### src/rtl/seg_pkg.sv
// Shared constants and the hex-to-segment mapping for the seven-segment display path.
package seg_pkg;

  localparam int         NDIG    = 8;
  localparam logic [6:0] SEG_OFF = 7'h7F;

  // Segment order is gfedcba; a 0 bit lights the segment.
  function automatic logic [6:0] hex_to_seg(input logic [3:0] nib);
    logic [6:0] s;
    case (nib)
      4'h0:    s = 7'b1000000;
      4'h1:    s = 7'b1111001;
      4'h2:    s = 7'b0100100;
      4'h3:    s = 7'b0110000;
      4'h4:    s = 7'b0011001;
      4'h5:    s = 7'b0010010;
      4'h6:    s = 7'b0000010;
      4'h7:    s = 7'b1111000;
      4'h8:    s = 7'b0000000;
      4'h9:    s = 7'b0010000;
      4'hA:    s = 7'b0001000;
      4'hB:    s = 7'b0000011;
      4'hC:    s = 7'b1000110;
      4'hD:    s = 7'b0100001;
      4'hE:    s = 7'b0000110;
      default: s = 7'b0001110;
    endcase
    return s;
  endfunction

endpackage

### src/rtl/seg_hex_decode.sv
// Combinational hex nibble to active-low gfedcba segment decoder.
module seg_hex_decode
  import seg_pkg::*;
(
  input  logic [3:0] nibble,
  output logic [6:0] seg
);

  // Pure lookup; kept as a module so other display blocks can share it.
  always_comb begin
    seg = hex_to_seg(nibble);
  end

endmodule

### src/rtl/seg_scan_ctrl.sv
// Digit scan controller for an 8-digit multiplexed seven-segment display:
// prescaled rotate strobe, double-buffered frame, ghost blanking and
// optional leading-zero suppression.
module seg_scan_ctrl
  import seg_pkg::*;
#(
  parameter int DIV   = 100000,
  parameter int BLANK = 1000
) (
  input  logic        clk,
  input  logic        rst,
  input  logic        load,
  input  logic [31:0] data,
  input  logic [7:0]  dp_in,
  input  logic        lz_en,
  output logic        rotate,
  output logic [2:0]  digit_idx,
  output logic [6:0]  seg,
  output logic        dp,
  output logic        pending,
  output logic        frame_done
);

  localparam int CW = $clog2(DIV);

  logic [CW-1:0] cnt;
  logic [31:0]   shadow;
  logic [31:0]   active;
  logic [7:0]    shadow_dp;
  logic [7:0]    active_dp;
  logic          slot_end;
  logic          frame_wrap;
  logic          blank_win;
  logic [3:0]    cur_nib;
  logic [6:0]    dec_seg;
  logic [7:0]    zero_from;
  logic          suppress;

  assign slot_end   = (cnt == CW'(DIV - 1));
  assign frame_wrap = slot_end && (digit_idx == 3'd7);

  // The last cycle of a slot is blanked too, so the dark window covers the
  // cycle rotate is high plus BLANK more once the one-cycle output lag is included.
  assign blank_win  = (cnt < CW'(BLANK)) || slot_end;
  assign cur_nib    = active[{digit_idx, 2'b00} +: 4];

  seg_hex_decode u_dec (
    .nibble (cur_nib),
    .seg    (dec_seg)
  );

  // zero_from[k] is set when nibbles 7..k of the active frame are all zero.
  always_comb begin
    zero_from    = '0;
    zero_from[7] = (active[31:28] == 4'h0);
    for (int k = 6; k >= 0; k--) begin
      zero_from[k] = zero_from[k+1] && (active[4*k +: 4] == 4'h0);
    end
    suppress = lz_en && (digit_idx != 3'd0) && zero_from[digit_idx];
  end

  // Prescaler and digit index; rotate marks the first cycle of each new slot.
  always_ff @(posedge clk or negedge rst) begin
    if (!rst) begin
      cnt       <= '0;
      digit_idx <= 3'd0;
      rotate    <= 1'b0;
    end else begin
      rotate <= slot_end;
      if (slot_end) begin
        cnt       <= '0;
        digit_idx <= digit_idx + 3'd1;
      end else begin
        cnt <= cnt + CW'(1);
      end
    end
  end

  // Shadow/active frame buffers; the active frame only changes at the 7->0 wrap.
  always_ff @(posedge clk or negedge rst) begin
    if (!rst) begin
      shadow     <= '0;
      shadow_dp  <= '0;
      active     <= '0;
      active_dp  <= '0;
      pending    <= 1'b0;
      frame_done <= 1'b0;
    end else begin
      frame_done <= 1'b0;
      if (frame_wrap) begin
        if (load) begin
          active     <= data;
          active_dp  <= dp_in;
          shadow     <= data;
          shadow_dp  <= dp_in;
          pending    <= 1'b0;
          frame_done <= 1'b1;
        end else if (pending) begin
          active     <= shadow;
          active_dp  <= shadow_dp;
          pending    <= 1'b0;
          frame_done <= 1'b1;
        end
      end else if (load) begin
        shadow    <= data;
        shadow_dp <= dp_in;
        pending   <= 1'b1;
      end
    end
  end

  // Registered segment and decimal-point drive.
  always_ff @(posedge clk or negedge rst) begin
    if (!rst) begin
      seg <= SEG_OFF;
      dp  <= 1'b1;
    end else if (blank_win) begin
      seg <= SEG_OFF;
      dp  <= 1'b1;
    end else begin
      seg <= suppress ? SEG_OFF : dec_seg;
      dp  <= ~active_dp[digit_idx];
    end
  end

endmodule

### config.mk
export PLATFORM = ihp-sg13g2
export DESIGN_NAME = seg_scan_ctrl
export DESIGN_NICKNAME = d
export VERILOG_FILES = /design/src/rtl/seg_pkg.sv /design/src/rtl/seg_hex_decode.sv /design/src/rtl/seg_scan_ctrl.sv
export SDC_FILE = /design/constraint.sdc
export NUM_CORES = 1
export LEC_CHECK = 0
export BUFFER_PORTS_ARGS = -buffer_cell sg13g2_buf_2
export CORE_MARGIN = 17
export CORE_UTILIZATION = 58
export CTS_CLUSTER_DIAMETER = 60
export DETAILED_ROUTE_END_ITERATION = 10
export PLACE_DENSITY = 0.85
export SYNTH_ARGS = -nofsm -noshare
export SYNTH_HDL_FRONTEND = slang
export SYNTH_SLANG_ARGS = --single-unit
### constraint.sdc
create_clock -name clk -period 1.5 [get_ports clk]
set_input_delay 0.075 -clock clk [delete_from_list [all_inputs] [get_ports clk]]
set_output_delay 0.075 -clock clk [all_outputs]
set_load 0.02 [all_outputs]
=== Yosys cells after proc, flatten, opt, wreduce, memory -nomap -nowiden ===
Memories as Yosys holds them, arrays and structs flattened.
Index checks and enable logic that the tools add are counted.

* Memory bits (read-only): 112
* Flip-flop bits (word level): 111
* Memories kept: 1
* Output and inout bits: 14
* Logic and storage cells: 60

* Mux-type cells: 17
* Reduce and logical (&&, ||, !) cells: 23
* Equality and inequality tests: 2
* Shift operators: 1
* Bitwise logic cells: 1
* $lt $le $gt $ge: 2
* $add $sub $neg: 2

{| class="wikitable"
|+ Memories
! memory !! words !! width !! rd ports !! clocked after memory_dff !! wr ports !! line !! RTL
|-
| (name not given) || 16 || 7 || 1 || 0 || 0 || seg_pkg.sv:10 || <nowiki>case (nib)</nowiki>
|}

{| class="wikitable"
|+ Operator list
! operator !! count
|-
| 32-bit two-way mux || 2
|-
| 4-bit zero test || 8
|-
| 32-bit by 6-bit variable part select with 4-bit output || 1
|-
| 17-bit by 1-bit adder with 17-bit output (second input constant) || 1
|-
| 17-bit equality test (second input constant) || 1
|-
| 17-bit by 10-bit < comparator with 1-bit output (second input constant) || 1
|-
| 17-bit two-way mux || 1
|-
| 8-bit two-way mux || 2
|-
| 7-bit two-way mux || 2
|-
| 1-bit logical AND || 10
|-
| 1-bit two-way mux || 8
|-
| 1-bit binary-select mux with 3-bit select || 2
|-
| 3-bit by 4-bit < comparator with 1-bit output (second input constant) || 1
|-
| 2-bit nonzero test || 2
|-
| 3-bit by 1-bit adder with 3-bit output (second input constant) || 1
|-
| 3-bit equality test (second input constant) || 1
|-
| 3-bit nonzero test || 1
|-
| 2-bit AND reduction || 1
|-
| 1-bit logical OR || 1
|-
| 1-bit inverter || 1
|}

=== Depth between registers and ports, before layout ===
Gate-level depths: netlist (run 1).

* Depth in word-level cells: 13
* Depth in mapped cells: 9
* Depth with buffers taken out: 6

=== Hierarchy ===
From an unflattened synthesis (run 1), not the netlist that was laid out.

* Cell total of the unflattened synthesis: 367
* Area, all modules: 9068.3 µm²

{| class="wikitable"
|+ By module, submodules not included
! module !! sequential area each (µm²) !! times used !! cells each !! area an instance (µm²)
|-
| seg_scan_ctrl || 5437.8 || 1 || 332 || 8663.7
|-
| seg_hex_decode || 0.0 || 1 || 35 || 404.6
|}

=== Worst setup path before layout (run 1) ===
No wires, ideal clock.

* Kind: register to register
* From: register digit_idx[1]
* To: register seg[1]
* Library setup time: 138 ps
* Arrival time: 1291 ps
* Stages on the path, launching flop included: 9
* Path buffers: 3
* Setup slack: 70 ps
* Period minus slack after synthesis: 1430 ps
* Cell sequence: dfrbpq_1 buf_2 buf_2 mux2_1 a22oi_1 and2_1 buf_1 o21ai_1 a221oi_1

* Word-level cells in the longest chain between the ends: 5
* Elaborated cells between the ends (all ways): 9

{| class="wikitable"
|+ Ends and longest elaborated chain
! what !! line !! RTL
|-
| from (decl) || seg_scan_ctrl.sv:17 || <nowiki>output logic [2:0] digit_idx,</nowiki>
|-
| from (signal assigned) || seg_scan_ctrl.sv:72 || <nowiki>digit_idx <= digit_idx + 3'd1;</nowiki>
|-
| branches (longest 3 deep; another with memory read 16 x 7 bit) || -- ||
|-
| 7-bit two-way mux * || seg_scan_ctrl.sv:121 || <nowiki>seg <= suppress ? SEG_OFF : dec_seg;</nowiki>
|-
| 7-bit two-way mux * || seg_scan_ctrl.sv:117 || <nowiki>end else if (blank_win) begin</nowiki>
|-
| to (signal assigned) || seg_scan_ctrl.sv:121 ||
|-
| to (decl) || seg_scan_ctrl.sv:18 || <nowiki>output logic [6:0] seg,</nowiki>
|}

Mark *: on every way between the ends. The select of a mux whose other input is x is not followed.
A chain may end at the register's enable or synchronous reset.

=== Worst setup path in the final report (run 1) ===
* From: register cnt[2]
* To: register active[13]

* Word-level cells in the longest chain between the ends: 3

{| class="wikitable"
|+ Ends and longest elaborated chain
! what !! line !! RTL
|-
| from (decl) || seg_scan_ctrl.sv:26 || <nowiki>logic [CW-1:0] cnt;</nowiki>
|-
| from (signal assigned) || seg_scan_ctrl.sv:74 || <nowiki>cnt <= cnt + CW'(1);</nowiki>
|-
| 17-bit equality test || seg_scan_ctrl.sv:39 || <nowiki>assign slot_end = (cnt == CW'(DIV - 1));</nowiki>
|-
| 1-bit logical AND || seg_scan_ctrl.sv:40 || <nowiki>assign frame_wrap = slot_end && (digit_idx == 3'd7);</nowiki>
|-
| 2-bit AND reduction (no line) || -- ||
|-
| to (signal assigned) || seg_scan_ctrl.sv:92 || <nowiki>active <= data;</nowiki>
|-
| to (signal assigned) || seg_scan_ctrl.sv:99 || <nowiki>active <= shadow;</nowiki>
|-
| to (decl) || seg_scan_ctrl.sv:28 || <nowiki>logic [31:0] active;</nowiki>
|}

No other way between the ends.

==> impl_results.md, run 1 <==
- Hold-critical path depth: 2
- Required time of the critical path: 1.72 ns
- Clock transition at path regs: 0.04 ns
- WHS Endpoint: shadow_dp[0]
- Routed length on Metal4: 496 um
- Leakage power total: 354 nW
- Final count of negative-setup-slack endpoints: 0
- Buffer levels on the longest clock path: 2
- Via count of the first global-routing pass: 3,494
- Number of placed I/O pins: 58
- Reg2Reg Setup Slack: 0.06 ns
- Global placer's final weighted congestion: 0.490
- Top achievable clock speed: 694 MHz
- Type of element launching the critical path: flip-flop
- Failing checks: max-fanout violations
- Worst-skew pair later-pin latency: 0.34 ns
- Horizontal die dimension: 158 um
- Result of the run: complete, but fails checks
- Cell Pwr Density: 559 mW/mm^2
- Count of input and output buffers: 57
- Root cell of the clock tree: sg13g2_buf_4
- Count of maximum capacitance violations: 0
- Crit path DAT: 1.66 ns
- Kind of end point of the critical path: flip-flop
- Initial Utilization: 59.8%
- Endpoints failing hold: 0
- Highest metal layer used by the detailed router: Metal5
- Fin crit period: 1.44 ns
- Sink Count: 111
- Synthesized net count: 410
- Core Rows: 32
- Total iterations of the first detailed-routing run: 4
- Routed wire per std cell: 28.5 um
- Inserted Clock Buffers: 17
- Number of antenna violations at the first check in global routing: 0
- Kind of path behind the tightest hold check: in -> reg
- Wire length on Metal3: 5900 um
- GR Util All Layers: 8.26%
- Global-route wire length before repair: 23,400 um
- Count of final max-slew check failures: 0
- Area overhead of the layout relative to synthesis: 19.3%
- Core area: 0.0149 mm^2
- Synthesized flop and latch total: 111
- Wire length on Metal2: 8040 um
- Crit-path max FO: 8
- Clock tree from TritonCTS: done
- Sequential cell area fraction in the yosys report: 60.9%
- Well Taps: 0
- Synthesized instance count: 366
- Average footprint of a synthesized cell: 24.4 um^2
- R2R Path End: active[13]
- Die area: 0.0250 mm^2
- HPWL after detailed placement: 10,600 um
- Unrepaired setup endpoints after global routing: yes
- Routed Antenna Nets: 0
- Clock tree skew after final layout: 0.00523 ns
- Synthesized area: 0.00892 mm^2
- Number of distinct standard cells referenced by the synthesized netlist: 32
- Number of H-tree branching levels: 4
- Setup CP Type: reg -> reg
- Setup_tns: 0 ns
- Fraction of final layout cells with drive strength greater than 1: 17.6%
- Largest net degree at the start of global routing: 17
- DR vias: 3,231
- # nets final: 552
- DRC violations left: 0
- Startpoint of the lowest-slack register-to-register path: cnt[2]
- Final critical-path share of the clock period: 96.1%
- Worst hold margin: 0.0281 ns
- Detailed-route vias per instance: 6.37
- Max transition margin: 90.0%
- VDD IR-drop max: 4930 uV
- Max-fanout violation count: 1
- Ant. Diodes: 0
- Wire length reported by the detailed router: 14,500 um
- Count of warnings emitted by yosys: 1
- Violation count after the first detailed-route iteration: 140
- Remaining global-route overflow: 0
- Vertical die dimension: 158 um
- Number of cells on the worst reg-to-reg path: 7
- Actual transition at the worst max-transition pin: 0.251 ns
- Launch instance of the worst min-delay path: load
power breakdown:
| group | internal, mW | switching [mW] | total [mW] |
|---|---|---|---|
| Combinational | 0.200 | 0.137 | 0.337 |
| Sequential | 4.12 | 0.0415 | 4.16 |
| Clock | 0.807 | 0.642 | 1.45 |
| Total | 5.13 | 0.821 | 5.95 |
flip-flops by register name, indices dropped and copies added, names as in the netlist:
| register | cells |
|---|---|
| active_dp | 8 |
| cnt | 17 |
| active | 32 |
| dp | 1 |
| pending | 1 |
| frame_done | 1 |
| rotate | 1 |
| digit_idx | 3 |
| seg | 7 |
| shadow_dp | 8 |
| shadow | 32 |
critical path, stage by stage, from the launching register on:
cell             delay (ns)
sg13g2_dfrbpq_1        0.20
sg13g2_and4_1          0.19
sg13g2_nand3_1         0.15
sg13g2_nor4_2          0.15
sg13g2_nand2_2         0.08
sg13g2_or3_2           0.27
sg13g2_buf_4           0.14
sg13g2_mux2_1          0.15
what timing repair did:
item / CTS / global route
hold buffers: 40 / 0
setup buffers: 0 / 1
hold endpoints to repair: 40 / 0
resized for setup: 0 / 8
endpoints found under the setup margin: 0 / 41
how the worst max path moves through the flow:
stage	depth (start not counted)	endpoint	slack, ns	start
finish	7	active[13]	0.06	cnt[2]
global route	7	active[13]	-0.03	cnt[2]
CTS	7	active[13]	0.0002	cnt[2]
detailed placement	7	active[12]	0.02	cnt[2]
global placement	7	active[15]	0.06	cnt[2]
floorplan	8	seg[1]	0.07	digit_idx[1]
logic make-up after synthesis:
logic type	count (synthesis)	synth area share (%)
xor gates and xnor gates	18	2.93
DFF	111	60.9
muxes	95	21.1
AOI/OAI and AO/OA	22	2.64
and+or+nand+nor	83	8.70
buffers and inverters	37	3.68
cell usage after synthesis:
cell type / number / area share, %
sg13g2_nand4_1: 3 / 0.37
sg13g2_buf_4: 1 / 0.16
sg13g2_or4_1: 1 / 0.16
sg13g2_buf_1: 11 / 0.89
sg13g2_and2_1: 3 / 0.31
sg13g2_a221oi_1: 5 / 0.81
sg13g2_nand2b_1: 4 / 0.41
sg13g2_xor2_1: 8 / 1.3
sg13g2_a21oi_1: 3 / 0.31
sg13g2_mux2_1: 87 / 18
sg13g2_nor3_1: 4 / 0.41
sg13g2_nand3_1: 8 / 0.81
sg13g2_nor2_1: 17 / 1.4
sg13g2_nor4_2: 2 / 0.49
sg13g2_dfrbpq_1: 111 / 61
sg13g2_or3_1: 1 / 0.14
sg13g2_and4_1: 1 / 0.16
sg13g2_nand2_2: 1 / 0.12
sg13g2_o21ai_1: 11 / 1.1
sg13g2_a21o_1: 2 / 0.28
sg13g2_nand2_1: 16 / 1.3
sg13g2_mux4_1: 8 / 3.4
sg13g2_buf_2: 7 / 0.71
sg13g2_and3_1: 3 / 0.43
sg13g2_nand3b_1: 3 / 0.43
sg13g2_a22oi_1: 1 / 0.12
sg13g2_nor4_1: 8 / 0.98
sg13g2_xnor2_1: 10 / 1.6
sg13g2_nor2b_1: 6 / 0.61
sg13g2_buf_8: 4 / 1.1
sg13g2_inv_1: 14 / 0.85
sg13g2_or2_1: 2 / 0.20
per-layer routing:
metal / vias to the layer above / track usage [%]
Metal5: - / 0
Metal4: 2 / 0.385
Metal3: 73 / 12.3
Metal2: 1482 / 21.4
Metal1: 1674 / -
metrics by stage:
stage               total power, mW  util (%)  setup WS, ns  cells  cell area, um^2
floorplan                      4.34         -        0.0702    366             8920
global placement               4.46      64.1        0.0648    448             9560
detailed placement             4.47      64.1        0.0221    448             9560
CTS                            5.97      71.1      0.000152    506            10600
global route                   6.12      71.4       -0.0349    507            10600
finish                         5.95      71.4        0.0586    507            10600
layout by cell type (no fill, tap or decap), drive strengths merged:
cell type / n
buf: 123
nand4: 3
mux4: 8
a21oi: 3
nor2: 17
and2: 3
nor3: 4
or3: 1
o21ai: 11
dfrbpq: 111
nand3: 8
inv: 15
xor2: 8
mux2: 87
or2: 2
or4: 1
nand3b: 3
and3: 3
and4: 1
nand2: 17
nor2b: 6
nor4: 10
a22oi: 1
a21o: 2
a221oi: 5
nand2b: 4
dlygate4sd3: 40
xnor2: 10
final cells by class:
class	instances	area (um^2)
repair buffers	146	1580
inverters	14	76.2
multi-input cells	218	3160
clock buffers	17	392
clock inverters	1	5.44
flip-flops and latches	111	5440
fillers	584	4270
(Power assumes the default switching activity.)
==> run 2: changes to the inputs <==
CORE_MARGIN = default   (was 17)
GPL_TIMING_DRIVEN = 0   (was default)
SKIP_CTS_REPAIR_TIMING = 1   (was default)
==> impl_results.md, run 2 (same netlist as run 1, synthesis figures left out) <==
- Root cell of the clock tree: sg13g2_buf_4 (unchanged)
- Kind of path behind the tightest hold check: in -> async (was in -> reg)
- Clock tree from TritonCTS: done (unchanged)
- Well Taps: 0 (unchanged)
- Number of H-tree branching levels: 4 (unchanged)
- Start point of the critical path: cnt[1] (was cnt[2])
- Wire length on Metal3: 6360 um (was 5900 um)
- Clock tree skew after final layout: 0.00546 ns (was 0.00523 ns)
- HPWL after detailed placement: 11,000 um (was 10,600 um)
- Initial Utilization: 59.8% (unchanged)
- Core Rows: 32 (unchanged)
- Fin crit period: 1.51 ns (was 1.44 ns)
- Worst-skew pair later-pin latency: 0.34 ns (about the same)
- Multi-input gate area in the final layout: 0.00318 mm^2 (was 0.00316 mm^2)
- Routed length on Metal4: 793 um (was 496 um)
- Global-route wire length before repair: 23,000 um (was 23,400 um)
- Type of element launching the critical path: flip-flop (unchanged)
- GR Util All Layers: 7.92% (was 8.26%)
- Unrepaired setup endpoints after global routing: yes (unchanged)
- Number of antenna violations at the first check in global routing: 0 (unchanged)
- Worst path setup slack after routing: -0.00969 ns (was 0.0586 ns)
- Largest registers: active: 32 flops, shadow: 32 flops, cnt: 17 flops (unchanged)
- Pre-CTS setup slack: -0.441 ns (was 0.0221 ns)
- Via count of the first global-routing pass: 3,392 (was 3,494)
- Kind of end point of the critical path: flip-flop (unchanged)
- Ant. Diodes: 0 (unchanged)
- Area used by sequential logic in the layout: 0.00545 mm^2 (was 0.00544 mm^2)
- Clock transition at path regs: 0.04 ns (about the same)
- Count of input and output buffers: 56 (was 57)
- Commonest non-fill, non-tap cell in the layout: sg13g2_dfrbpq_1 (unchanged)
- Routed wire per std cell: 31.4 um (was 28.5 um)
- Max-fanout violation count: 1 (unchanged)
- Result of the run: complete, but fails checks (unchanged)
- Fraction of final layout cells with drive strength greater than 1: 21.0% (was 17.6%)
- Required time of the critical path: 1.72 ns (about the same)
- DR vias: 3,404 (was 3,231)
- Reg2Reg Setup Slack: -0.01 ns (was 0.06 ns)
- Top achievable clock speed: 662 MHz (was 694 MHz)
- Routed Antenna Nets: 0 (unchanged)
- Violation count after the first detailed-route iteration: 195 (was 140)
- Area overhead of the layout relative to synthesis: 22.3% (was 19.3%)
- Number of cells in the design after placement: 454 (was 448)
- Overall Power: 5.98 mW (was 5.95 mW)
- Vertical die dimension: 159 um (was 158 um)
- VDD IR-drop max: 6870 uV (was 4930 uV)
- Number of cells on the worst reg-to-reg path: 9 (was 7)
- Crit-path max FO: 8 (unchanged)
- Number of placed I/O pins: 58 (unchanged)
- Die area: 0.0253 mm^2 (was 0.0250 mm^2)
- Count of final max-slew check failures: 0 (unchanged)
- Setup_tns: -0.0274 ns (was 0 ns)
- Setup CP Type: reg -> reg (unchanged)
- Endpoints failing hold: 0 (unchanged)
- Leakage power total: 348 nW (was 354 nW)
- Most used cells in the layout excluding fill and tap cells: sg13g2_dfrbpq_1, sg13g2_mux2_1, sg13g2_buf_2 (unchanged)
- Actual transition at the worst max-transition pin: 0.295 ns (was 0.251 ns)
- Inserted Clock Buffers: 17 (unchanged)
- Wire length on Metal2: 9040 um (was 8040 um)
- Startpoint of the lowest-slack register-to-register path: cnt[1] (was cnt[2])
- Detailed-route vias per instance: 6.57 (was 6.37)
- Largest net degree at the start of global routing: 17 (unchanged)
- Final critical-path share of the clock period: 101% (was 96.1%)
- Cell Pwr Density: 548 mW/mm^2 (was 559 mW/mm^2)
- Core area: 0.0149 mm^2 (unchanged)
- R2R Path End: active[0] (was active[13])
- Sink Count: 111 (unchanged)
- Global placer's final weighted congestion: 0.488 (was 0.490)
- Horizontal die dimension: 159 um (was 158 um)
- Buffer levels on the longest clock path: 2 (unchanged)
- DRC violations left: 0 (unchanged)
- Fillers: 560 (was 584)
- Wire length reported by the detailed router: 16,300 um (was 14,500 um)
- Failing checks: max-fanout violations, negative setup slack (was max-fanout violations)
- Final Non-Filler Cells: 518 (was 507)
- Final count of negative-setup-slack endpoints: 7 (was 0)
- Max transition margin: 88.2% (was 90.0%)
- Crit path DAT: 1.73 ns (was 1.66 ns)
- Count of maximum capacitance violations: 0 (unchanged)
- Total iterations of the first detailed-routing run: 4 (unchanged)
- # nets final: 563 (was 552)
- Remaining global-route overflow: 0 (unchanged)
- Critical Path End: active[0] (was active[13])
[run 2: cell types whose count changed in the layout (fill, tap and decap cells not counted), sizes merged]
cell,delta
buf,+11
[run 2: area by class of cell]
class,count,area share (%)
flip-flops and latches,111,50.0
multi-input cells,218,29.1
repair buffers,139,14.5
clock buffers,17,3.59
plain buffers,18,2.06
inverters,14,0.698
clock inverters,1,0.0499
[run 2: report_power, final]
group	total, mW	switching [mW]	internal (mW)
combinational	0.348	0.147	0.202
clock	1.47	0.661	0.807
sequential	4.17	0.0438	4.12
total	5.98	0.852	5.13
[run 2: stage by stage]
stage / hold slack (ns) / utilization (%) / instance area (um^2)
2_1_floorplan: 0.172 / - / 8920
3_3_place_gp: 0.280 / 63.2 / 9430
3_5_place_dp: 0.282 / 64.8 / 9660
4_1_cts: -0.0714 / 67.4 / 10100
5_1_grt: 0.0706 / 73.1 / 10900
6_report: 0.0759 / 73.1 / 10900
[run 2: worst min path at each step]
| stage | start | end | slack, ns | cells after the start |
|---|---|---|---|---|
| 4_1_cts | dp_in[6] | shadow_dp[6] | -0.07 | 2 |
| 2_1_floorplan | rst | active[0] | 0.17 | 0 |
| 3_5_place_dp | data[15] | shadow[15] | 0.28 | 2 |
| 5_1_grt | rst | shadow[17] | 0.07 | 2 |
| 6_report | rst | shadow[17] | 0.08 | 2 |
| 3_3_place_gp | cnt[2] | cnt[2] | 0.28 | 1 |
[run 2: worst max-delay path, stage by stage, from the launching register on]
cell	delay [ns]
sg13g2_dfrbpq_2	0.20
sg13g2_and4_2	0.20
sg13g2_nand3_1	0.12
sg13g2_nor4_2	0.17
sg13g2_nand2_2	0.11
sg13g2_or3_1	0.15
sg13g2_buf_4	0.11
sg13g2_buf_8	0.09
sg13g2_buf_4	0.10
sg13g2_mux2_1	0.15
[run 2: per-layer routing]
| layer | share of wire, % | track usage, % | vias up |
|---|---|---|---|
| Metal1 | - | - | 1694 |
| Metal2 | 56 | 20.8 | 1597 |
| Metal3 | 39 | 11.7 | 106 |
| Metal4 | 4.9 | 0.249 | 7 |
| Metal5 | 0.40 | 0 | - |
==> run 3: changes to the inputs <==
--- a/config.mk
+++ b/config.mk
@@ -8,3 +8,3 @@
 export BUFFER_PORTS_ARGS = -buffer_cell sg13g2_buf_2
-export CORE_UTILIZATION = 58
+export CORE_UTILIZATION = 50
 export CTS_CLUSTER_DIAMETER = 60
@@ -12,3 +12,3 @@
 export GPL_TIMING_DRIVEN = 0
-export PLACE_DENSITY = 0.85
+export PLACE_DENSITY = 0.75
 export SKIP_CTS_REPAIR_TIMING = 1
==> constraint.sdc (replaced) <==
create_clock -name clk -period 1.5 [get_ports clk]
set_input_delay 0.375 -clock clk [delete_from_list [all_inputs] [get_ports clk]]
set_output_delay 0.375 -clock clk [all_outputs]
set_load 0.02 [all_outputs]
==> impl_results.md, run 3 (same netlist as run 1, synthesis figures left out) <==
- Result of the run: complete, but fails checks (unchanged)
- Failing checks: max-fanout violations, negative setup slack (unchanged)
- Kind of path behind the tightest hold check: in -> reg (was in -> async)
- Largest net degree at the start of global routing: 17 (unchanged)
- Wire length on Metal3: 6830 um (was 6360 um)
- Top achievable clock speed: 608 MHz (was 662 MHz)
- Fraction of final layout cells with drive strength greater than 1: 22.6% (was 21.0%)
- Crit-path max cell delay: 0.19 ns (was 0.20 ns)
- DR vias: 3,292 (was 3,404)
- Cell Pwr Density: 556 mW/mm^2 (was 548 mW/mm^2)
- Global-route wire length before repair: 23,200 um (was 23,000 um)
- Worst path setup slack after routing: -0.144 ns (was -0.00969 ns)
- Violation count after the first detailed-route iteration: 125 (was 195)
- Clock tree from TritonCTS: done (unchanged)
- # nets final: 546 (was 563)
- DRC violations left: 0 (unchanged)
- Final critical-path share of the clock period: 110% (was 101%)
- Remaining global-route overflow: 0 (unchanged)
- Horizontal die dimension: 169 um (was 159 um)
- Sink Count: 111 (unchanged)
- Buffer levels on the longest clock path: 2 (unchanged)
- Global placer's final weighted congestion: 0.484 (was 0.488)
- Total iterations of the first detailed-routing run: 4 (unchanged)
- Most used cells in the layout excluding fill and tap cells: sg13g2_dfrbpq_1, sg13g2_mux2_1, sg13g2_buf_1 (was sg13g2_dfrbpq_1, sg13g2_mux2_1, sg13g2_buf_2)
- Master of the slowest instance on the critical path: sg13g2_dfrbpq_2 (unchanged)
- Required time of the critical path: 1.72 ns (about the same)
- Core Rows: 34 (was 32)
- Fillers: 780 (was 560)
- Commonest non-fill, non-tap cell in the layout: sg13g2_dfrbpq_1 (unchanged)
- Kind of end point of the critical path: flip-flop (unchanged)
- Critical-path cell list: buf_1, buf_1, buf_1, buf_1, buf_1, buf_1, buf_1, buf_1, buf_1, buf_1, buf_1, buf_1, buf_1, buf_1, buf_1, nand3_1, xnor2_1 (was and4_2, nand3_1, nor4_2, nand2_2, or3_1, buf_4, buf_8, buf_4, mux2_1)
- Area used by sequential logic in the layout: 0.00545 mm^2 (about the same)
- Routed wire per std cell: 31.1 um (was 31.4 um)
- Overall Power: 5.91 mW (was 5.98 mW)
- Wire length on Metal2: 8340 um (was 9040 um)
- Setup CP Type: reg -> reg (unchanged)
- Die area: 0.0284 mm^2 (was 0.0253 mm^2)
- Inserted Clock Buffers: 17 (unchanged)
- Routed Antenna Nets: 0 (unchanged)
- Leakage power total: 489 nW (was 348 nW)
- Crit-path max FO: 3 (was 8)
- Number of placed I/O pins: 58 (unchanged)
- Endpoints failing hold: 0 (unchanged)
- Unrepaired setup endpoints after global routing: yes (unchanged)
- Routed length on Metal4: 411 um (was 793 um)
- Max transition margin: 88.4% (was 88.2%)
- HPWL after detailed placement: 11,400 um (was 11,000 um)
- Well Taps: 0 (unchanged)
- Largest registers: active: 32 flops, shadow: 32 flops, cnt: 17 flops (unchanged)
- Ant. Diodes: 0 (unchanged)
- Highest metal layer used by the detailed router: Metal5 (unchanged)
- Clock tree skew after final layout: 0.00409 ns (was 0.00546 ns)
- Vertical die dimension: 169 um (was 159 um)
- Wire length reported by the detailed router: 15,600 um (was 16,300 um)
- Layout Utilization: 62.2% (was 73.1%)
- VDD IR-drop max: 4670 uV (was 6870 uV)
- Number of H-tree branching levels: 4 (unchanged)
- Root cell of the clock tree: sg13g2_buf_4 (unchanged)
- Worst hold margin: 0.242 ns (was 0.0759 ns)
- Area overhead of the layout relative to synthesis: 19.0% (was 22.3%)
- Pre-CTS setup slack: -0.532 ns (was -0.441 ns)
- Detailed-route vias per instance: 6.57 (about the same)
- Multi-input gate area in the final layout: 0.00318 mm^2 (about the same)
- Via count of the first global-routing pass: 3,444 (was 3,392)
- Type of element launching the critical path: flip-flop (unchanged)
- Fin crit period: 1.64 ns (was 1.51 ns)
- Actual transition at the worst max-transition pin: 0.291 ns (was 0.295 ns)
- Count of final max-slew check failures: 0 (unchanged)
- Clock transition at path regs: 0.04 ns (about the same)
- GR Util All Layers: 7.25% (was 7.92%)
- Core area: 0.0171 mm^2 (was 0.0149 mm^2)
- Count of maximum capacitance violations: 0 (unchanged)
- Crit path DAT: 1.86 ns (was 1.73 ns)
- Number of antenna violations at the first check in global routing: 0 (unchanged)
- Initial Utilization: 52.2% (was 59.8%)
- Worst path most repeated cell: sg13g2_buf_1 (was sg13g2_buf_4)
- Worst-skew pair later-pin latency: 0.34 ns (about the same)
- Count of input and output buffers: 56 (unchanged)
- Max-fanout violation count: 1 (unchanged)
- Final count of negative-setup-slack endpoints: 1 (was 7)
==> run 3: metrics by stage <==
step / cells / setup TNS [ns] / cell area [um^2]
final: 501 / -0.144 / 10600
after global routing: 501 / -1.78 / 10600
after CTS: 473 / -21.63 / 10100
after detailed placement: 455 / -20.80 / 9670
after global placement: 422 / -45.25 / 9430
after floorplan: 366 / 0 / 8920
==> run 3: critical path, delay by kind of cell, from the launching register on <==
kind / cells / cell delay (ns)
simple gates: 1 / 0.11
flops: 1 / 0.19
xor+xnor: 1 / 0.13
buf+inv: 15 / 1.09
==> run 3: path summary, 6_finish.rpt <==
| kind | startpoint | cells after the start | slack, ns | endpoint |
|---|---|---|---|---|
| max | cnt[2] | 17 | -0.14 | cnt[3] |
| min | data[0] | 2 | 0.24 | shadow[0] |
| max reg2reg | cnt[2] | 17 | -0.14 | cnt[3] |
| min reg2reg | cnt[11] | 1 | 0.31 | cnt[11] |
| max in group asynchronous | rst | 5 | 0.35 | active[30] |
| min in group asynchronous | rst | 3 | 0.52 | active[9] |
==> run 3: cell type report <==
class | count | area share, %
clock inverters | 1 | 0.0512
inverters | 14 | 0.717
multi-input cells | 218 | 29.9
plain buffers | 17 | 2.49
flip-flops and latches | 111 | 51.3
repair buffers | 123 | 11.8
clock buffers | 17 | 3.69
==> run 3: report_power, final <==
part | switching, mW | internal (mW)
registers | 0.0399 | 4.12
logic | 0.130 | 0.146
clock network | 0.665 | 0.807
total | 0.835 | 5.07
==> run 3: metal layers <==
metal,GRT usage (%),vias to the layer above
Metal1,-,1665
Metal2,18.1,1556
Metal3,11.6,69
Metal4,0.0800,2
Metal5,0,-
